This design was run with a modified .lib file in place of the original IHP SG13G2 PDK's. Gate delays, capacitances and power were changed (see the excerpt below), so these are not the results of the original IHP SG13G2. The PDK's .lef, .gds and wire RC files are unchanged.

`config.mk`:
```
export PLATFORM = ihp-sg13g2
export DESIGN_NAME = mac_array_feeder
export DESIGN_NICKNAME = d
export VERILOG_FILES = /design/src/rtl/mac_pkg.sv /design/src/rtl/mac_operand_buffer.sv /design/src/rtl/mac_array_feeder.sv
export SDC_FILE = /design/constraint.sdc
export NUM_CORES = 1
export LEC_CHECK = 0
export BUFFER_PORTS_ARGS = -buffer_cell sg13g2_buf_2
export CAP_MARGIN = 15
export CORE_MARGIN = 18
export CORE_UTILIZATION = 55
export CTS_CLUSTER_DIAMETER = 40
export CTS_CLUSTER_SIZE = 6
export DETAILED_ROUTE_END_ITERATION = 10
export GPL_TIMING_DRIVEN = 0
export LIB_FILES = /design/modified/sg13g2_stdcell_typ_1p20V_25C.lib
export PLACE_DENSITY_LB_ADDON = 0.2
export SLEW_MARGIN = 20
export SYNTH_ARGS = -nofsm -noshare
export SYNTH_HDL_FRONTEND = slang
export SYNTH_SLANG_ARGS = --single-unit
export TNS_END_PERCENT = 20
```
`constraint.sdc`:
```
create_clock -name clk -period 1.7 [get_ports clk]
set_input_delay 0 -clock clk [delete_from_list [all_inputs] [get_ports clk]]
set_output_delay 0 -clock clk [all_outputs]
set_load 0.01 [all_outputs]
```
`src/rtl/mac_pkg.sv`:
```
// Shared constants, lane vector types, FSM state encoding and drain timing
// for the mac_array front-end.
package mac_pkg;

  localparam int unsigned DEF_MULER_WIDTH  = 8;
  localparam int unsigned DEF_NUM_WIDTH    = 16;
  localparam int unsigned DEF_OUTPUT_WIDTH = 32;
  localparam int unsigned DEF_MULER_DELAY  = 1;
  localparam int unsigned DEF_ROW_SIZE     = 4;
  localparam int unsigned DEF_COLUMN_SIZE  = 4;
  localparam int unsigned DEF_MAX_K        = 16;

  typedef logic [DEF_ROW_SIZE-1:0][DEF_MULER_WIDTH-1:0]    a_vec_t;
  typedef logic [DEF_COLUMN_SIZE-1:0][DEF_MULER_WIDTH-1:0] b_vec_t;
  typedef logic [DEF_ROW_SIZE-1:0][DEF_OUTPUT_WIDTH-1:0]   res_vec_t;

  typedef enum logic [2:0] {
    ST_IDLE,
    ST_LOAD,
    ST_PROGRAM,
    ST_STREAM,
    ST_DRAIN,
    ST_RESULT
  } feeder_state_e;

  // Cycles from the last streamed beat until result_r is settled.
  function automatic int unsigned drain_cycles(input int unsigned mul_delay,
                                               input int unsigned rows,
                                               input int unsigned cols);
    return mul_delay + rows + cols;
  endfunction

endpackage

```
`src/rtl/mac_operand_buffer.sv`:
```
// MAX_K-deep simple dual-port store of {a,b} operand beats with
// independent write and read pointers.
module mac_operand_buffer #(
  parameter int unsigned DATA_W = 64,
  parameter int unsigned MAX_K  = 16,
  parameter int unsigned PTR_W  = $clog2(MAX_K) + 1
) (
  input  logic              clk,
  input  logic              rst,
  input  logic              i_clr,
  input  logic              i_wr_en,
  input  logic [DATA_W-1:0] i_wr_data,
  input  logic              i_rd_en,
  output logic [PTR_W-1:0]  o_wr_ptr,
  output logic [PTR_W-1:0]  o_rd_ptr,
  output logic [DATA_W-1:0] o_rd_data
);

  localparam int unsigned IDX_W = (MAX_K > 1) ? $clog2(MAX_K) : 1;

  logic [DATA_W-1:0] r_mem [MAX_K];
  logic [PTR_W-1:0]  r_wr_ptr;
  logic [PTR_W-1:0]  r_rd_ptr;

  always_ff @(posedge clk) begin
    if (rst || i_clr) begin
      r_wr_ptr <= '0;
      r_rd_ptr <= '0;
    end else begin
      if (i_wr_en) r_wr_ptr <= r_wr_ptr + PTR_W'(1);
      if (i_rd_en) r_rd_ptr <= r_rd_ptr + PTR_W'(1);
    end
  end

  always_ff @(posedge clk) begin
    if (i_wr_en) r_mem[r_wr_ptr[IDX_W-1:0]] <= i_wr_data;
  end

  assign o_rd_data = r_mem[r_rd_ptr[IDX_W-1:0]];
  assign o_wr_ptr  = r_wr_ptr;
  assign o_rd_ptr  = r_rd_ptr;

endmodule

```
`src/rtl/mac_array_feeder.sv`:
```
// Buffers K operand beats, programs and streams them into mac_array without
// bubbles, then returns the drained result over a valid/ready handshake.
module mac_array_feeder
  import mac_pkg::*;
#(
  parameter int unsigned MULER_WIDTH  = DEF_MULER_WIDTH,
  parameter int unsigned NUM_WIDTH    = DEF_NUM_WIDTH,
  parameter int unsigned OUTPUT_WIDTH = DEF_OUTPUT_WIDTH,
  parameter int unsigned MULER_DELAY  = DEF_MULER_DELAY,
  parameter int unsigned ROW_SIZE     = DEF_ROW_SIZE,
  parameter int unsigned COLUMN_SIZE  = DEF_COLUMN_SIZE,
  parameter int unsigned MAX_K        = DEF_MAX_K
) (
  input  logic                                      clk,
  input  logic                                      rst,
  input  logic                                      cmd_valid,
  output logic                                      cmd_ready,
  input  logic [NUM_WIDTH-1:0]                      cmd_num,
  input  logic                                      in_valid,
  output logic                                      in_ready,
  input  logic [ROW_SIZE-1:0][MULER_WIDTH-1:0]      in_a,
  input  logic [COLUMN_SIZE-1:0][MULER_WIDTH-1:0]   in_b,
  output logic                                      num_valid,
  output logic [NUM_WIDTH-1:0]                      num,
  output logic [ROW_SIZE-1:0][MULER_WIDTH-1:0]      data_a,
  output logic [COLUMN_SIZE-1:0][MULER_WIDTH-1:0]   data_b,
  input  logic [ROW_SIZE-1:0][OUTPUT_WIDTH-1:0]     result_r,
  output logic                                      out_valid,
  input  logic                                      out_ready,
  output logic [ROW_SIZE-1:0][OUTPUT_WIDTH-1:0]     out_data,
  output logic                                      out_err
);

  localparam int unsigned A_W          = ROW_SIZE * MULER_WIDTH;
  localparam int unsigned B_W          = COLUMN_SIZE * MULER_WIDTH;
  localparam int unsigned D_W          = A_W + B_W;
  localparam int unsigned PTR_W        = $clog2(MAX_K) + 1;
  localparam int unsigned DRAIN_CYCLES = drain_cycles(MULER_DELAY, ROW_SIZE, COLUMN_SIZE);
  localparam int unsigned DC_W         = $clog2(DRAIN_CYCLES + 1);

  feeder_state_e                            r_state;
  logic [NUM_WIDTH-1:0]                     r_k;
  logic [DC_W-1:0]                          r_drain_cnt;
  logic                                     r_cmd_ready;
  logic                                     r_in_ready;
  logic                                     r_num_valid;
  logic [NUM_WIDTH-1:0]                     r_num;
  logic [ROW_SIZE-1:0][MULER_WIDTH-1:0]     r_data_a;
  logic [COLUMN_SIZE-1:0][MULER_WIDTH-1:0]  r_data_b;
  logic                                     r_out_valid;
  logic [ROW_SIZE-1:0][OUTPUT_WIDTH-1:0]    r_out_data;
  logic                                     r_out_err;

  logic                                     w_wr_en;
  logic                                     w_rd_en;
  logic                                     w_clr;
  logic [PTR_W-1:0]                         w_wr_ptr;
  logic [PTR_W-1:0]                         w_rd_ptr;
  logic [D_W-1:0]                           w_rd_data;
  logic [ROW_SIZE-1:0][MULER_WIDTH-1:0]     w_rd_a;
  logic [COLUMN_SIZE-1:0][MULER_WIDTH-1:0]  w_rd_b;
  logic                                     w_last_load;
  logic                                     w_last_beat;

  assign w_clr       = (r_state == ST_IDLE);
  assign w_wr_en     = (r_state == ST_LOAD) && in_valid && r_in_ready;
  assign w_last_load = (NUM_WIDTH'(w_wr_ptr) + NUM_WIDTH'(1)) == r_k;
  assign w_last_beat = NUM_WIDTH'(w_rd_ptr) == r_k;
  // Beat 0 is fetched during PROGRAM so the stream starts with no bubble.
  assign w_rd_en     = (r_state == ST_PROGRAM) || ((r_state == ST_STREAM) && !w_last_beat);
  assign w_rd_a      = w_rd_data[D_W-1 -: A_W];
  assign w_rd_b      = w_rd_data[B_W-1:0];

  mac_operand_buffer #(
    .DATA_W (D_W),
    .MAX_K  (MAX_K),
    .PTR_W  (PTR_W)
  ) u_buf (
    .clk       (clk),
    .rst       (rst),
    .i_clr     (w_clr),
    .i_wr_en   (w_wr_en),
    .i_wr_data ({in_a, in_b}),
    .i_rd_en   (w_rd_en),
    .o_wr_ptr  (w_wr_ptr),
    .o_rd_ptr  (w_rd_ptr),
    .o_rd_data (w_rd_data)
  );

  always_ff @(posedge clk) begin
    if (rst) begin
      r_state     <= ST_IDLE;
      r_k         <= '0;
      r_drain_cnt <= '0;
      r_cmd_ready <= 1'b1;
      r_in_ready  <= 1'b0;
      r_num_valid <= 1'b0;
      r_num       <= '0;
      r_data_a    <= '0;
      r_data_b    <= '0;
      r_out_valid <= 1'b0;
      r_out_data  <= '0;
      r_out_err   <= 1'b0;
    end else begin
      unique case (r_state)
        ST_IDLE: begin
          if (cmd_valid) begin
            r_k         <= cmd_num;
            r_cmd_ready <= 1'b0;
            if (cmd_num == '0) begin
              r_state     <= ST_RESULT;
              r_out_valid <= 1'b1;
              r_out_data  <= '0;
              r_out_err   <= 1'b0;
            end else if (cmd_num > NUM_WIDTH'(MAX_K)) begin
              r_state     <= ST_RESULT;
              r_out_valid <= 1'b1;
              r_out_data  <= '0;
              r_out_err   <= 1'b1;
            end else begin
              r_state    <= ST_LOAD;
              r_in_ready <= 1'b1;
            end
          end
        end
        ST_LOAD: begin
          if (w_wr_en && w_last_load) begin
            r_in_ready  <= 1'b0;
            r_num_valid <= 1'b1;
            r_num       <= r_k;
            r_state     <= ST_PROGRAM;
          end
        end
        ST_PROGRAM: begin
          r_num_valid <= 1'b0;
          r_data_a    <= w_rd_a;
          r_data_b    <= w_rd_b;
          r_state     <= ST_STREAM;
        end
        ST_STREAM: begin
          if (w_last_beat) begin
            r_data_a    <= '0;
            r_data_b    <= '0;
            r_drain_cnt <= '0;
            r_state     <= ST_DRAIN;
          end else begin
            r_data_a <= w_rd_a;
            r_data_b <= w_rd_b;
          end
        end
        ST_DRAIN: begin
          if (r_drain_cnt == DC_W'(DRAIN_CYCLES - 1)) begin
            r_out_data  <= result_r;
            r_out_valid <= 1'b1;
            r_state     <= ST_RESULT;
          end else begin
            r_drain_cnt <= r_drain_cnt + DC_W'(1);
          end
        end
        ST_RESULT: begin
          if (out_ready) begin
            r_out_valid <= 1'b0;
            r_out_err   <= 1'b0;
            r_cmd_ready <= 1'b1;
            r_state     <= ST_IDLE;
          end
        end
        default: r_state <= ST_IDLE;
      endcase
    end
  end

  assign cmd_ready = r_cmd_ready;
  assign in_ready  = r_in_ready;
  assign num_valid = r_num_valid;
  assign num       = r_num;
  assign data_a    = r_data_a;
  assign data_b    = r_data_b;
  assign out_valid = r_out_valid;
  assign out_data  = r_out_data;
  assign out_err   = r_out_err;

endmodule
```
`ihp-sg13g2_excerpts/config.mk`:
```
# From ihp-sg13g2/config.mk (excerpt)
# A value set with ?= is a default, which the design's own settings replace.
export DONT_USE_CELLS += \
sg13g2_lgcp_1 \
sg13g2_sighold \
sg13g2_slgcp_1 \
sg13g2_dfrbp_2
export MIN_ROUTING_LAYER    ?= Metal2
export MAX_ROUTING_LAYER    ?= Metal5
```
`ihp-sg13g2_excerpts/tech.lef`:
```
# From ihp-sg13g2/lef/sg13g2_tech.lef (excerpt)
LAYER Metal2
  TYPE ROUTING ;
  DIRECTION VERTICAL ;
  PITCH 0.48 ;
  WIDTH 0.20 ;
END Metal2
LAYER Metal3
  TYPE ROUTING ;
  DIRECTION HORIZONTAL ;
  PITCH 0.42 ;
  WIDTH 0.20 ;
END Metal3
LAYER Metal4
  TYPE ROUTING ;
  DIRECTION VERTICAL ;
  PITCH 0.48 ;
  WIDTH 0.20 ;
END Metal4
LAYER Metal5
  TYPE ROUTING ;
  DIRECTION HORIZONTAL ;
  PITCH 0.42 ;
  WIDTH 0.20 ;
END Metal5
# From ihp-sg13g2/lef/sg13g2_stdcell.lef (excerpt)
SITE CoreSite
  CLASS CORE ;
  SIZE 0.48 BY 3.78 ;
END CoreSite
```
`ihp-sg13g2_excerpts/setRC.tcl`:
```
# From ihp-sg13g2/setRC.tcl (excerpt)
# kohm/um and pF/um, for estimates until the routed wires are extracted.
set_layer_rc -layer Metal2 -resistance 2.53519E-03 -capacitance 1.69121E-04
set_layer_rc -layer Metal3 -resistance 1.54329E-03 -capacitance 1.82832E-04
set_layer_rc -layer Metal4 -resistance 6.31424E-04 -capacitance 1.66454E-04
set_layer_rc -layer Metal5 -resistance 6.84051E-04 -capacitance 8.57431E-05
set_wire_rc -signal -resistance 2.07259E-03 -capacitance 1.73072E-04
set_wire_rc -clock -resistance 2.48603E-03 -capacitance 1.44812E-04
```
`ihp-sg13g2_excerpts/modified/cells.lib`:
```
/* modified .lib (not the original values) */
/* An excerpt, not the whole library; the values are the modified ones that the flow read. Cells:
   for some kinds of gate, the type with the most total area after synthesis of run 1. Some cells of
   the worst setup path after layout of run 1 are included. Some of that path's arcs have their
   delay table, with only the index points near the path's slews and loads. Of an arc's conditions,
   only those that set its delay on the path are kept. Further tables are examples, with their first
   few index points only. Everything else is left out. */
/* /design/modified/sg13g2_stdcell_typ_1p20V_25C.lib (modified) */
library (sg13g2_stdcell_typ_1p20V_25C) {
  delay_model : table_lookup;
  capacitive_load_unit (1,pf);
  leakage_power_unit : "1pW";
  time_unit : "1ns";
  voltage_unit : "1V";
  nom_voltage : 1.2;
  power_lut_template (POWER_7x7ds1) {
    variable_1 : input_transition_time;
    variable_2 : total_output_net_capacitance;
  }
  lu_table_template (TIMING_DELAY_7x7ds1) {
    variable_1 : input_net_transition;
    variable_2 : total_output_net_capacitance;
  }
  power_lut_template (passive_POWER_7x1ds1) {
    variable_1 : input_transition_time;
  }
  cell (sg13g2_a21o_1) {
    area : 12.7008;
    cell_leakage_power : 170.96;
    pin (X) {
      direction : "output";
      function : "((A1*A2)+B1)";
      timing () {
        related_pin : "A1";
        timing_sense : positive_unate;
        timing_type : combinational;
        cell_rise (TIMING_DELAY_7x7ds1) {
          index_1 ("0.0186, 0.0966");
          index_2 ("0.001, 0.0234");
          values ( \
            "0.041192, 0.0772446", \
            "0.0594879, 0.0956041" \
          );
        }
      }
      internal_power () {
        related_pin : "B1";
        rise_power (POWER_7x7ds1) {
          index_1 ("0.0186, 0.0966");
          index_2 ("0.001, 0.0234, 0.039");
          values ( \
            "0.00626402, 0.0066811, 0.00668254", \
            "0.00590719, 0.00626116, 0.00639555" \
          );
        }
      }
    }
    pin (A1) {
      direction : "input";
      capacitance : 0.00290781;
    }
    pin (A2) {
      direction : "input";
      capacitance : 0.00300385;
    }
    pin (B1) {
      direction : "input";
      capacitance : 0.00281584;
    }
  }
  cell (sg13g2_and2_1) {
    area : 9.072;
    cell_leakage_power : 228.433;
    pin (X) {
      direction : "output";
      function : "(A*B)";
    }
    pin (A) {
      direction : "input";
      capacitance : 0.00254256;
    }
    pin (B) {
      direction : "input";
      capacitance : 0.00253612;
    }
  }
  cell (sg13g2_and3_1) {
    area : 12.7008;
    pin (X) {
      direction : "output";
      function : "(A*B*C)";
      timing () {
        related_pin : "C";
        timing_sense : positive_unate;
        timing_type : combinational;
        cell_rise (TIMING_DELAY_7x7ds1) {
          index_1 ("0.0186, 0.0966");
          index_2 ("0.001, 0.0234");
          values ( \
            "0.0916397, 0.158708", \
            "0.11748, 0.18513" \
          );
        }
      }
    }
    pin (A) {
      direction : "input";
      capacitance : 0.00253572;
    }
    pin (B) {
      direction : "input";
      capacitance : 0.00251441;
    }
    pin (C) {
      direction : "input";
      capacitance : 0.00252248;
    }
  }
  cell (sg13g2_buf_1) {
    area : 7.2576;
    cell_leakage_power : 166.579;
    pin (X) {
      direction : "output";
      function : "A";
    }
    pin (A) {
      direction : "input";
      capacitance : 0.00337245;
    }
  }
  cell (sg13g2_buf_4) {
    area : 14.5152;
    pin (X) {
      direction : "output";
      function : "A";
      timing () {
        related_pin : "A";
        timing_sense : positive_unate;
        timing_type : combinational;
        cell_rise (TIMING_DELAY_7x7ds1) {
          index_1 ("0.0186, 0.0966");
          index_2 ("0.001, 0.0936");
          values ( \
            "0.0396831, 0.0820243", \
            "0.0630347, 0.106038" \
          );
        }
      }
    }
    pin (A) {
      direction : "input";
      capacitance : 0.0055162;
    }
  }
  cell (sg13g2_dfrbpq_1) {
    area : 48.9888;
    cell_leakage_power : 576.883;
    pin (Q) {
      direction : "output";
      function : "IQ";
      timing () {
        related_pin : "CLK";
        timing_sense : non_unate;
        timing_type : rising_edge;
        cell_rise (TIMING_DELAY_7x7ds1) {
          index_1 ("0.0186, 0.0966, 0.174");
          index_2 ("0.0234, 0.039");
          values ( \
            "0.117425, 0.140382", \
            "0.137642, 0.160661", \
            "0.151182, 0.174196" \
          );
        }
      }
    }
    pin (CLK) {
      direction : "input";
      capacitance : 0.00396064;
      internal_power () {
        rise_power (passive_POWER_7x1ds1) {
          index_1 ("0.0186, 0.0966");
          values ( \
            "0.0128143, 0.0123662" \
          );
        }
      }
    }
    pin (D) {
      direction : "input";
      capacitance : 0.00203006;
    }
    pin (RESET_B) {
      direction : "input";
      capacitance : 0.00727392;
    }
    ff (IQ,IQN) {
      clear : "RESET_B'";
      clocked_on : "CLK";
      next_state : "D";
    }
  }
  cell (sg13g2_inv_1) {
    area : 5.4432;
    cell_leakage_power : 78.754;
    pin (Y) {
      direction : "output";
      function : "!(A)";
    }
    pin (A) {
      direction : "input";
      capacitance : 0.00424383;
    }
  }
  cell (sg13g2_inv_2) {
    area : 7.2576;
    pin (Y) {
      direction : "output";
      function : "!(A)";
      timing () {
        related_pin : "A";
        timing_sense : negative_unate;
        timing_type : combinational;
        cell_rise (TIMING_DELAY_7x7ds1) {
          index_1 ("0.0186, 0.0966");
          index_2 ("0.001, 0.0468");
          values ( \
            "0.0135902, 0.0640696", \
            "0.0255843, 0.0963042" \
          );
        }
      }
    }
    pin (A) {
      direction : "input";
      capacitance : 0.00839882;
    }
  }
  cell (sg13g2_mux2_1) {
    area : 18.144;
    cell_leakage_power : 389.216;
    pin (X) {
      direction : "output";
      function : "(!S*A0)+(S*A1)";
      timing () {
        related_pin : "S";
        timing_sense : negative_unate;
        timing_type : combinational;
        when : "(A0 * !A1)";
        cell_rise (TIMING_DELAY_7x7ds1) {
          index_1 ("0.0966, 0.174, 0.3294");
          index_2 ("0.001, 0.0234");
          values ( \
            "0.139931, 0.205116", \
            "0.159399, 0.224559", \
            "0.18703, 0.252251" \
          );
        }
      }
      internal_power () {
        related_pin : "S";
        rise_power (POWER_7x7ds1) {
          index_1 ("0.0186, 0.0966");
          index_2 ("0.001, 0.0234");
          values ( \
            "0.00717065, 0.00747132", \
            "0.00709849, 0.00738392" \
          );
        }
      }
    }
    pin (A0) {
      direction : "input";
      capacitance : 0.0035591;
    }
    pin (A1) {
      direction : "input";
      capacitance : 0.0036923;
    }
    pin (S) {
      direction : "input";
      capacitance : 0.0064644;
    }
  }
  cell (sg13g2_nand2_1) {
    area : 7.2576;
    cell_leakage_power : 124.306;
    pin (Y) {
      direction : "output";
      function : "!(A*B)";
    }
    pin (A) {
      direction : "input";
      capacitance : 0.00409802;
    }
    pin (B) {
      direction : "input";
      capacitance : 0.00422893;
    }
  }
  cell (sg13g2_nand2b_1) {
    area : 9.072;
    pin (Y) {
      direction : "output";
      function : "!(!A_N*B)";
      timing () {
        related_pin : "B";
        timing_sense : negative_unate;
        timing_type : combinational;
        cell_fall (TIMING_DELAY_7x7ds1) {
          index_1 ("0.0186, 0.0966");
          index_2 ("0.001, 0.0234, 0.039");
          values ( \
            "0.0344484, 0.12058, 0.17878", \
            "0.0556639, 0.152849, 0.211891" \
          );
        }
      }
    }
    pin (A_N) {
      direction : "input";
      capacitance : 0.0031839;
    }
    pin (B) {
      direction : "input";
      capacitance : 0.00429603;
    }
  }
  cell (sg13g2_nor2_1) {
    area : 7.2576;
    cell_leakage_power : 113.605;
    pin (Y) {
      direction : "output";
      function : "!(A+B)";
    }
    pin (A) {
      direction : "input";
      capacitance : 0.00453061;
    }
    pin (B) {
      direction : "input";
      capacitance : 0.0043494;
    }
  }
  cell (sg13g2_nor2b_2) {
    area : 12.7008;
    pin (Y) {
      direction : "output";
      function : "!(A+!B_N)";
      timing () {
        related_pin : "B_N";
        timing_sense : positive_unate;
        timing_type : combinational;
        cell_rise (TIMING_DELAY_7x7ds1) {
          index_1 ("0.0966, 0.174, 0.3294");
          index_2 ("0.001, 0.0468");
          values ( \
            "0.100262, 0.216829", \
            "0.121974, 0.239223", \
            "0.153851, 0.272475" \
          );
        }
      }
    }
    pin (A) {
      direction : "input";
      capacitance : 0.00845076;
    }
    pin (B_N) {
      direction : "input";
      capacitance : 0.0039939;
    }
  }
  cell (sg13g2_o21ai_1) {
    area : 9.072;
    cell_leakage_power : 141.837;
    pin (Y) {
      direction : "output";
      function : "!((A1+A2)*B1)";
      timing () {
        related_pin : "A1";
        timing_sense : negative_unate;
        timing_type : combinational;
        cell_rise (TIMING_DELAY_7x7ds1) {
          index_1 ("0.0186, 0.0966, 0.174");
          index_2 ("0.001, 0.0234");
          values ( \
            "0.0394365, 0.13194", \
            "0.0562555, 0.151059", \
            "0.0671916, 0.167421" \
          );
        }
      }
    }
    pin (A1) {
      direction : "input";
      capacitance : 0.0047876;
    }
    pin (A2) {
      direction : "input";
      capacitance : 0.00474365;
    }
    pin (B1) {
      direction : "input";
      capacitance : 0.00455767;
    }
  }
  cell (sg13g2_or2_1) {
    area : 9.072;
    cell_leakage_power : 179.236;
    pin (X) {
      direction : "output";
      function : "(A+B)";
      timing () {
        related_pin : "A";
        timing_sense : positive_unate;
        timing_type : combinational;
        cell_rise (TIMING_DELAY_7x7ds1) {
          index_1 ("0.0186, 0.0966, 0.174");
          index_2 ("0.001, 0.0234, 0.039");
          values ( \
            "0.035511, 0.0770748, 0.104438", \
            "0.0589242, 0.100818, 0.128214", \
            "0.0740231, 0.116464, 0.143835" \
          );
        }
      }
    }
    pin (A) {
      direction : "input";
      capacitance : 0.00291312;
    }
    pin (B) {
      direction : "input";
      capacitance : 0.0027106;
    }
  }
  cell (sg13g2_tiehi) {
    area : 7.2576;
    cell_leakage_power : 68.518;
    pin (L_HI) {
      direction : "output";
      function : "1";
    }
  }
  cell (sg13g2_xnor2_1) {
    area : 14.5152;
    cell_leakage_power : 235.668;
    pin (Y) {
      direction : "output";
      function : "!(A^B)";
      timing () {
        related_pin : "A";
        timing_sense : non_unate;
        timing_type : combinational;
        cell_rise (TIMING_DELAY_7x7ds1) {
          index_1 ("0.0186, 0.0966");
          index_2 ("0.001, 0.0234, 0.039");
          values ( \
            "0.027742, 0.0950716, 0.140937", \
            "0.0417883, 0.111477, 0.157528" \
          );
        }
      }
    }
    pin (A) {
      direction : "input";
      capacitance : 0.00702724;
    }
    pin (B) {
      direction : "input";
      capacitance : 0.00636039;
    }
  }
}
```
(results with the modified .lib)
**Cells and area after synthesis of run 1, for the excerpt's cell types**

Cells by type:

| cell type | count | total area (sq um) |
|---|---|---|
| dfrbpq_1 | 1274 | 62411.7 |
| mux2_1 | 1025 | 18597.6 |
| a21o_1 | 130 | 1651.1 |
| buf_1 | 208 | 1509.6 |
| and2_1 | 140 | 1270.1 |
| buf_4 | 77 | 1117.7 |
| nand2_1 | 112 | 812.9 |
| o21ai_1 | 89 | 807.4 |
| inv_1 | 76 | 413.7 |
| xnor2_1 | 16 | 232.2 |
| nor2_1 | 21 | 152.4 |
| nand2b_1 | 9 | 81.6 |
| or2_1 | 3 | 27.2 |
| inv_2 | 3 | 21.8 |
| and3_1 | 1 | 12.7 |
| nor2b_2 | 1 | 12.7 |
| tiehi | 1 | 7.3 |
| other types (18) | 532 | 15364.2 |
| all cells | 3718 | 104503.9 |

**Slew, load and delay along the final worst setup path of run 1**

Loads are pin plus wire capacitance. Wire resistance can move a delay away from a plain table lookup.

- Path type: register to register
- Launch clock arrival: 0.2528 ns

Arc by arc:

| cell type | arc | edges | input wire delay (ns) | input slew (ns) | load (pF) | cell delay (ns) |
|---|---|---|---|---|---|---|
| dfrbpq_1 | CLK to Q | rise to rise | 0.0000 | 0.0126 | 0.0277 | 0.1220 |
| buf_16 | A to X | rise to rise | 0.0003 | 0.0626 | 0.0182 | 0.0451 |
| buf_1 | A to X | rise to rise | 0.0002 | 0.0115 | 0.0477 | 0.1005 |
| nor2b_2 | B_N to Y | rise to rise | 0.0003 | 0.1114 | 0.0139 | 0.1373 |
| nand4_1 | A to Y | rise to fall | 0.0001 | 0.0636 | 0.0044 | 0.0910 |
| buf_2 | A to X | fall to fall | 0.0000 | 0.0816 | 0.0198 | 0.0647 |
| buf_1 | A to X | fall to fall | 0.0006 | 0.0244 | 0.0130 | 0.0473 |
| inv_2 | A to Y | fall to rise | 0.0002 | 0.0273 | 0.0079 | 0.0229 |
| and3_1 | C to X | rise to rise | 0.0000 | 0.0185 | 0.0069 | 0.1092 |
| buf_4 | A to X | rise to rise | 0.0001 | 0.0417 | 0.0249 | 0.0575 |
| nand2b_1 | B to Y | rise to fall | 0.0003 | 0.0230 | 0.0089 | 0.0662 |
| buf_4 | A to X | fall to fall | 0.0001 | 0.0583 | 0.0648 | 0.0682 |
| buf_1 | A to X | fall to fall | 0.0011 | 0.0368 | 0.1384 | 0.2039 |
| buf_4 | A to X | fall to fall | 0.0060 | 0.2394 | 0.0456 | 0.0958 |
| buf_1 | A to X | fall to fall | 0.0003 | 0.0311 | 0.1045 | 0.1629 |
| mux2_1 | S to X | fall to rise | 0.0021 | 0.1823 | 0.0097 | 0.1861 |

- Data arrival time: 1.8453 ns
- Data required time: 1.8912 ns
- Setup slack: 0.0459 ns

(results with the modified .lib)
==> out/metrics.cfg, run 1 <==
[setup_path]
cpMostUsedCell=buf_1
crit_fanout=8
max_stage_delay_ps=200
crit_chain=buf_16, buf_1, nor2b_2, nand4_1, buf_2, buf_1, inv_2, and3_1, buf_4, nand2b_1, buf_4, buf_1, buf_4, buf_1, mux2_1
r2r_end=u_buf.r_mem[2][54]
endpoint_kind=flop
r2r-start=r_state[0]
cp-start-kind=flop
critical_path.slowest_cell=buf_1
required_ps=1890
r2r_cells=15
worst-setup-path-type=flop to flop
rrSetupSlack_ps=50
cp_data_arrival_time_ps=1850

[yosys]
synth_top_area_share_pct=59.7
yosysTopAreaCell=dfrbpq_1
synth-xor-area-share_pct=0.264
synth.area.mux_share_pct=29.5
synth.area.top_cells=dfrbpq_1 (60%), mux2_1 (18%), mux4_1 (12%), a21o_1 (1.6%), buf_1 (1.4%)
yosysMostFrequentCell=dfrbpq_1
syn_area_um2=105000
synth_comb_area_leader=multiplexers
ys_ff_latch=1274
yosysSeqAreaShare_pct=59.7
ys_warn_count=1
synth_compound_area_share_pct=2.70
synthSimpleGateAreaFrac_pct=2.93
syn_avg_cell_area_um2=28.1
synth_cells=3718
synth.distinct_cells=35
synth_common_cells=dfrbpq_1 (1274), mux2_1 (1025), mux4_1 (320), buf_1 (208), and2_1 (140)
synth_flop_cell=dfrbpq_1

[worst_hold_path]
worstHoldPathCells=4
whs_endpoint=r_k[4]
hold_class=input pin to flop
hp-start=cmd_num[4]

[timing]
worst_pin_slew_ps=425
rsz0062_at_grt=no
finalHoldViolations=0
min_period_ps=1650
drv_fanout=1
max_freq_mhz=605
maxSlewViolCount=0
max_slew_margin_pct=83.1
setup_viol=0
fin_setup_tns_ps=0
fin_skew_ps=14.1
min_period_over_period_pct=97.3

[routing]
wire_per_inst_um=39.7
drt-total-wl_mm=257
drt_iter0_markers=2438
drtPass1Iterations=5
drc=0
wl_metal3_mm=113
wl_metal2_mm=133
via_per_inst=6.06
num_vias=39300
routed.top_layer=Metal5
final_antenna_net_count=0
wl_metal4_mm=10.7

[power_and_ir_drop]
pwr-share-seq_pct=51.3
power.switching_mw=17.9
p_leak_nw=5500
internal_power_mw=74.6
power.density_nw_per_um2=651
power_frac_clock_pct=46.5
vdd_drop_max_v=0.0167
p_comb_share_pct=2.2
switching_share_pct=19.3

[cts]
clkTransAtPathRegs_ps=10
cts_root_buf=buf_16
cts_made_buffers=341
cts.sinks=1274
clk_latency_ps=260
cts_buffer_depth=4
htreeDepth=6
cts_tree=done

[placed_design]
port_buffers=360
dpl.hpwl_mm=172
gp_congestion=0.483

[die]
chipWidth_um=472
die_h_um=472
core_area_um2=189000
row_count=115
ios=426
taps=0
start_util_pct=55.2
dieArea_um2=223000

[job]
maxCapViolations=0

[outcome]
status=complete, but fails checks
violations=max-fanout violations

[global_route]
antenna_found_initial=1
grt_max_degree=17
grt_pass1_wl_mm=364
grt.total_usage_pct=14.6
first_global_vias=40900
gr-total-overflow=0

[layout]
nNetsFinal=6549
fin_util_pct=75.1
syn2layout_area_growth_pct=35.9
drive_gt1_share_pct=16.2

[layer usage]
metal   track usage [%]  vias up
Metal5          0.00759        -
Metal2             35.6    19000
Metal3             23.1     1247
Metal1                -    19000
Metal4            0.903       27
[metrics by stage]
stage | instances | worst slack (ps) | power, mW | hold slack (ps) | area (um2)
finish | 6480 | 45.9 | 92.5 | 113 | 142000
global route | 6479 | 2.75 | 93.8 | 7.39 | 142000
CTS | 6479 | 1.78 | 92.1 | 0.163 | 142000
detailed placement | 5650 | -356 | 49.0 | 111 | 119000
global placement | 5351 | 279 | 48.9 | 109 | 117000
floorplan | 4991 | 646 | 48.6 | 62.8 | 114000
[cells by family after synthesis]
group / after synthesis
flip-flops: 1274
AND/OR/NAND/NOR: 351
multiplexers: 1345
AO/OA/AOI/OAI: 258
buffers and inverters: 470
XOR/XNOR: 19
other: 1
[state kept, by name, summed over array words and instances, names as in the netlist, named ones only]
name,flops
data_a,32
num_valid,1
u_buf.o_wr_ptr,5
r_state,3
u_buf.o_rd_ptr,5
cmd_ready,1
num,16
data_b,32
in_ready,1
u_buf.r_mem,1024
out_err,1
out_data,128
r_drain_cnt,4
out_valid,1
r_k,16
[cell usage in the layout, fill, tap and decap left out, drive strengths merged]
cell            n
buf          1420
dfrbpq       1274
tiehi        1274
mux2         1025
dlygate4sd3   341
mux4          320
inv           197
and2          140
a21o          130
nand2         113
o21ai          89
a21oi          35
nor2           30
nand3          19
xnor2          16
nor4           12
nor3           11
nand2b          9
nor2b           7
nand4           4
xor2            3
or2             3
a22oi           3
antennanp       1
or3             1
and4            1
and3            1
a221oi          1
[power groups by stage]
| stage | combinational [mW] | clock, mW | sequential, mW |
|---|---|---|---|
| global placement | 1.27 | 0 | 47.6 |
| floorplan | 0.970 | 0 | 47.6 |
| finish | 2.01 | 43.0 | 47.4 |
| CTS | 1.83 | 42.8 | 47.4 |
| detailed placement | 1.37 | 0 | 47.6 |
| global route | 2.16 | 44.2 | 47.4 |
[worst max-delay path: cells and delay by family (launching register included)]
family	cells	cell delay [ps]
flops	1	120
simple gates	4	410
buf+inv	10	870
mux	1	190
[final cells by class]
cell class	count	area, um2
clock inverters	118	757
fillers	6599	47200
flip-flops and latches	1274	62400
repair buffers	1002	11200
clock buffers	368	16400
plain buffers	391	4700
tie cells	1274	9250
inverters	79	435
multi-input cells	1973	37000
diodes	1	5.44
[repair_timing]
item,4_1_cts,5_1_grt
resized for setup,31,39
pin swaps,1,0
setup buffers,2,0
hold endpoints to repair,689,0
hold buffers,341,0
setup endpoints to repair,633,334
[worst max-delay path by stage]
stage	start	end	cells after the start
floorplan	r_state[0]	u_buf.r_mem[9][10]	10
global placement	flop	data_a[0]	7
detailed placement	r_state[0]	u_buf.r_mem[13][58]	14
CTS	r_state[0]	u_buf.r_mem[5][7]	15
global route	r_state[0]	u_buf.r_mem[4][7]	13
finish	r_state[0]	u_buf.r_mem[2][54]	15
(Power assumes the default switching activity.)
==> run 2: changes to the inputs <==
Clock period 1.7 ns to 1.8 ns, I/O delays scaled along.
(results with the modified .lib)
==> run 2 against run 1 <==
  * The run still ends with max-fanout violations unresolved
  * Clock skew rose by 1.2 ps
  * First-iteration DRC count fell by 0.78%
  * Design area barely moved
  * Sequential cell count did not move
  * Non-clock buffer count did not move
  * Worst setup slack improved by 26 ps
  * Combinational power fell by 5%
  * Maximum frequency fell by 4.3%
  * Highest routed layer unchanged
  * Clock power fell by 5.6%
  * Die area did not move
  * Critical endpoint is now u_buf.r_mem[5][46]
  * Total power fell by 5.6%
==> out/metrics.cfg, run 2 (synthesis gave the netlist of run 1 again) <==
[timing]
max_slew_margin_pct=83.2  ; +0.15 points
holdWs_ps=113  ; +0.215 ps
max_freq_mhz=579  ; -4.3%
min_period_ps=1730  ; +74.1 ps
setup_slack_ps=71.8  ; +25.9 ps
min_period_over_period_pct=96.0  ; -1.3 points
rsz0062_at_grt=no
drv_fanout=1  ; unchanged
fin_skew_ps=15.3  ; +1.19 ps
fin_setup_tns_ps=0  ; unchanged
worst_pin_slew_ps=421  ; -3.79 ps
setup_viol=0  ; unchanged
finalHoldViolations=0  ; unchanged
maxSlewViolCount=0  ; unchanged

[cts]
cts.sinks=1274  ; unchanged
clk_latency_ps=260  ; about the same
htreeDepth=6  ; unchanged
cts_tree=done
cts_made_buffers=341  ; unchanged
clkTransAtPathRegs_ps=10  ; about the same
cts_root_buf=buf_16
cts_buffer_depth=4  ; unchanged

[placed_design]
dpl.hpwl_mm=172  ; unchanged
port_buffers=360  ; unchanged
gp_congestion=0.483  ; unchanged
place_area_um2=119000  ; unchanged
place_inst=5650  ; unchanged
place_ws_ps=-256  ; +100 ps

[routing]
drtPass1Iterations=5  ; unchanged
final_antenna_net_count=0  ; unchanged
via_per_inst=6.06  ; about the same
drt-total-wl_mm=257  ; -0.11%
drt_iter0_markers=2419  ; -0.78%
drc=0  ; unchanged
num_vias=39300  ; -0.041%
wire_per_inst_um=39.7  ; about the same

[layout]
final_cells=6479  ; -0.015%
drive_gt1_share_pct=15.6  ; -0.62 points
nNetsFinal=6549  ; unchanged
seqCellArea_um2=62400  ; unchanged
multi_input_area_um2=37000  ; unchanged
fin_util_pct=75.0  ; about the same
antenna_cells=0  ; -1
largest_reg_flops=1024  ; unchanged
final_area_um2=142000  ; about the same
nFillCells=6619  ; +0.30%
most-common-layout-cells=dfrbpq_1 (1274), tiehi (1274), mux2_1 (1025)
syn2layout_area_growth_pct=35.8  ; about the same

[outcome]
status=complete, but fails checks
violations=max-fanout violations

[setup_path]
crit_fanout=8  ; unchanged
required_ps=1990  ; +100 ps
cp-start-kind=flop
critPathLaunch=r_state[0]
critical_path.slowest_cell=mux2_1
crit_chain=buf_16, buf_1, nor2b_2, nand4_1, buf_2, buf_4, buf_1, or3_1, buf_2, nor2_2, buf_8, buf_2, buf_8, buf_1, mux2_1
worst-setup-path-type=flop to flop
cp_data_arrival_time_ps=1920  ; +70 ps
r2r-start=r_state[0]
endpoint_kind=flop
rrSetupSlack_ps=70  ; +30 ps
max_stage_delay_ps=210  ; about the same

[power_and_ir_drop]
power.density_nw_per_um2=615  ; -5.5%
power_mw=87.3  ; -5.6%
vdd_drop_max_v=0.0157  ; -5.7%
p_leak_nw=5500  ; about the same

[global_route]
gr-usage-metal3_pct=23.1  ; about the same
gr-total-overflow=0  ; unchanged
grt.total_usage_pct=14.6  ; about the same
grt_use_metal4_pct=0.857  ; -0.047 points
first_global_vias=40900  ; -0.027%
grt_use_metal2_pct=35.7  ; +0.037 points
antenna_found_initial=1  ; unchanged
grt_max_degree=17  ; unchanged
grt-busiest-layer=Metal2
grt_pass1_wl_mm=364  ; about the same

[die]
taps=0  ; unchanged
chipWidth_um=472  ; unchanged
core_area_um2=189000  ; unchanged
row_count=115  ; unchanged
dieArea_um2=223000  ; unchanged
start_util_pct=55.2  ; unchanged
die_h_um=472  ; unchanged
ios=426  ; unchanged

[worst_hold_path]
hold_class=input pin to flop
hp-start=result_r[127]

[job]
maxCapViolations=0  ; unchanged

==> run 2: metal layers <==
layer / vias to the layer above / wire, um
Metal1: 19000 / -
Metal2: 19000 / 134000
Metal3: 1210 / 113000
Metal4: 26 / 10200
Metal5: - / 156
==> run 2: worst max-delay path: cells and delay by family, from the launching register on <==
kind / cells / cell delay (ps)
and+or+nand+nor: 4 / 390
DFF: 1 / 120
buffers and inverters: 10 / 920
muxes: 1 / 210
==> run 2: what timing repair did <==
item	4_1_cts	5_1_grt
hold buffers	341	0
resized for setup	5	20
endpoints found under the hold margin	689	0
setup buffers	2	0
setup endpoints to repair	408	244
pin swaps	1	0
==> run 2: cell type report <==
cell class                      count  share of cell area, %
Buffer                            391                   3.31
Clock buffer                      368                   11.5
Inverter                           79                  0.307
Multi-Input combinational cell   1973                   26.0
Sequential cell                  1274                   44.0
Clock inverter                    118                  0.533
Tie cell                         1274                   6.51
Timing Repair Buffer             1002                   7.81
==> run 2: final timing paths <==
kind                                           end  cells past startpoint
worst max-delay path            u_buf.r_mem[5][46]                     15
worst min register to register              num[2]                      2
worst min-delay path                 out_data[127]                      4
worst max register to register  u_buf.r_mem[5][46]                     15
==> run 2: power by group <==
group          internal (mW)  total, mW  switching (mW)
registers               44.8       44.8          0.0339
logic                  0.626       1.90            1.27
clock network           25.1       40.6            15.6
==> run 3: changes to the inputs <==
Settings changed: CORE_UTILIZATION 55 to 35, RECOVER_POWER from default to 25.
(results with the modified .lib)
==> run 3 against run 2 <==
  * Die area increased by 52%
  * Non-clock buffer count is 28 higher
  * The run still ends with max-fanout violations unresolved
  * Total power increased by 9.3%
  * Critical endpoint is now data_a[22]
==> out/metrics.cfg, run 3 (synthesis gave the netlist of run 1 again) <==
[timing]
min_period_ps=1730  ; +4.07 ps
maxSlewViolCount=0  ; unchanged
drv_fanout=1  ; unchanged
finalHoldViolations=0  ; unchanged
worst_pin_slew_ps=446  ; +25.1 ps
max_freq_mhz=577  ; -0.23%
fin_setup_tns_ps=0  ; unchanged
setup_viol=0  ; unchanged
min_period_over_period_pct=96.2  ; +0.23 points
max_slew_margin_pct=82.2  ; -1.0 points
setup_slack_ps=67.7  ; -4.07 ps
fin_skew_ps=17.0  ; +1.77 ps

[setup_path]
critical_path.slowest_cell=buf_1
worst-setup-path-type=flop to flop
crit_chain=buf_1, buf_1, buf_1, buf_1, buf_1, mux4_1, mux4_1, inv_1, o21ai_1
max_stage_delay_ps=270  ; +60 ps
rrSetupSlack_ps=70  ; about the same
cp-start-kind=flop
cpMostUsedCell=buf_1
required_ps=2010  ; +20 ps
r2r_end=data_a[22]
endpoint_kind=flop
r2r_cells=9  ; -6
crit_fanout=8  ; unchanged
cp_data_arrival_time_ps=1940  ; +20 ps

[routing]
drc=0  ; unchanged
drtPass1Iterations=7  ; +2
num_vias=37200  ; -5.4%
wire_per_inst_um=38.6  ; -2.7%
via_per_inst=5.57  ; -8.0%
drt-total-wl_mm=257  ; +0.12%
final_antenna_net_count=0  ; unchanged
drt_iter0_markers=1767  ; -27%

[outcome]
violations=max-fanout violations
status=complete, but fails checks

[cts]
clk_latency_ps=270  ; about the same
cts.sinks=1274  ; unchanged
htreeDepth=6  ; unchanged
clkTransAtPathRegs_ps=10  ; about the same
cts_root_buf=buf_16
cts_buffer_depth=4  ; unchanged
cts_tree=done
cts_made_buffers=405  ; +19%

[die]
ios=426  ; unchanged
row_count=144  ; +25%
dieArea_um2=339000  ; +52%
core_area_um2=297000  ; +57%
chipWidth_um=582  ; +23%
die_h_um=582  ; +23%
start_util_pct=35.2  ; -20 points
taps=0  ; unchanged

[placed_design]
place_ws_ps=-472  ; -216 ps
dpl.hpwl_mm=189  ; +10%
port_buffers=360  ; unchanged
place_inst=5649  ; -0.018%
gp_congestion=0.453  ; -6.2%

[power_and_ir_drop]
power.density_nw_per_um2=653  ; +6.2%
power_mw=95.4  ; +9.3%
vdd_drop_max_v=0.0210  ; +34%
p_leak_nw=13100  ; +140%

[global_route]
first_global_vias=40600  ; -0.74%
grt_max_degree=17  ; unchanged
grt_pass1_wl_mm=360  ; -0.93%
grt.total_usage_pct=9.61  ; -5.0 points
antenna_found_initial=8  ; +7
gr-total-overflow=0  ; unchanged

[layout]
largest_reg_flops=1024  ; unchanged
nNetsFinal=6641  ; +1.4%
syn2layout_area_growth_pct=39.7
most-common-layout-cells=dfrbpq_1 (1274), tiehi (1274), mux2_1 (1025)
fin_util_pct=49.2  ; -26 points
drive_gt1_share_pct=14.2  ; -1.3 points
final_cells=6668  ; +2.9%

[worst_hold_path]
worstHoldPathCells=9  ; +5
hold_class=input pin to flop
hp-start=in_valid
whs_endpoint=u_buf.o_wr_ptr[2]

[job]
maxCapViolations=0  ; unchanged

-- run 3: cell types whose count changed in the layout (fill, tap and decap cells not counted), sizes merged --
cell and change:
inv +58, antennanp +1, dlygate4sd2 +2, dlygate4sd3 +27, buf +101
-- run 3: power breakdown --
group / switching, mW / internal [mW] / total (mW)
clock: 17.9 / 30.9 / 48.8
combinational: 1.18 / 0.648 / 1.83
sequential: 0.0287 / 44.8 / 44.8
-- run 3: final cells by class --
type | count | area (um2)
diodes | 1 | 5.44
plain buffers | 391 | 4410
clock buffers | 470 | 20200
clock inverters | 176 | 1190
fillers | 15800 | 151000
inverters | 79 | 435
multi-input cells | 1973 | 36900
flip-flops and latches | 1274 | 62400
tie cells | 1274 | 9250
repair buffers | 1030 | 11200
-- run 3: worst max-delay path by stage --
stage	from	slack [ps]	cells after the start	end
5_1_grt	r_state[0]	-0.3	13	u_buf.r_mem[15][30]
3_3_place_gp	r_state[0]	200	8	u_buf.r_mem[15][56]
3_5_place_dp	r_state[0]	-470	12	u_buf.r_mem[15][59]
6_report	flop	70	9	data_a[22]
2_1_floorplan	r_state[0]	750	10	u_buf.r_mem[9][10]
4_1_cts	flop	-7	8	data_b[1]
-- run 3: repair_timing --
item                                    in CTS  in global routing
endpoints found under the setup margin     570                282
hold buffers                               367                  1
hold endpoints to repair                   884                  1
gates cloned                                 0                  0
resized for setup                           22                 47
setup buffers                                4                  0
pin swaps                                    2                  1
-- run 3: critical path, delay by kind of cell, from the launching register on --
family                 cells  cell delay, ps
AOI/OAI and AO/OA          1              30
muxes                      2             470
buffers and inverters      6            1040
DFF                        1             120
-- run 3: through the flow --
step	hold slack [ps]	area, um2
final	117	146000
after global routing	5.95	146000
after CTS	0.791	147000
after detailed placement	116	119000
after global placement	114	117000
after floorplan	62.8	114000
-- run 3: routing by layer --
layer / vias up / routed length (um) / track usage, %
Metal1: 19300 / - / -
Metal2: 17400 / 136000 / 22.5
Metal5: - / 200 / 0.0129
Metal4: 17 / 4520 / 0.183
Metal3: 460 / 117000 / 16.2
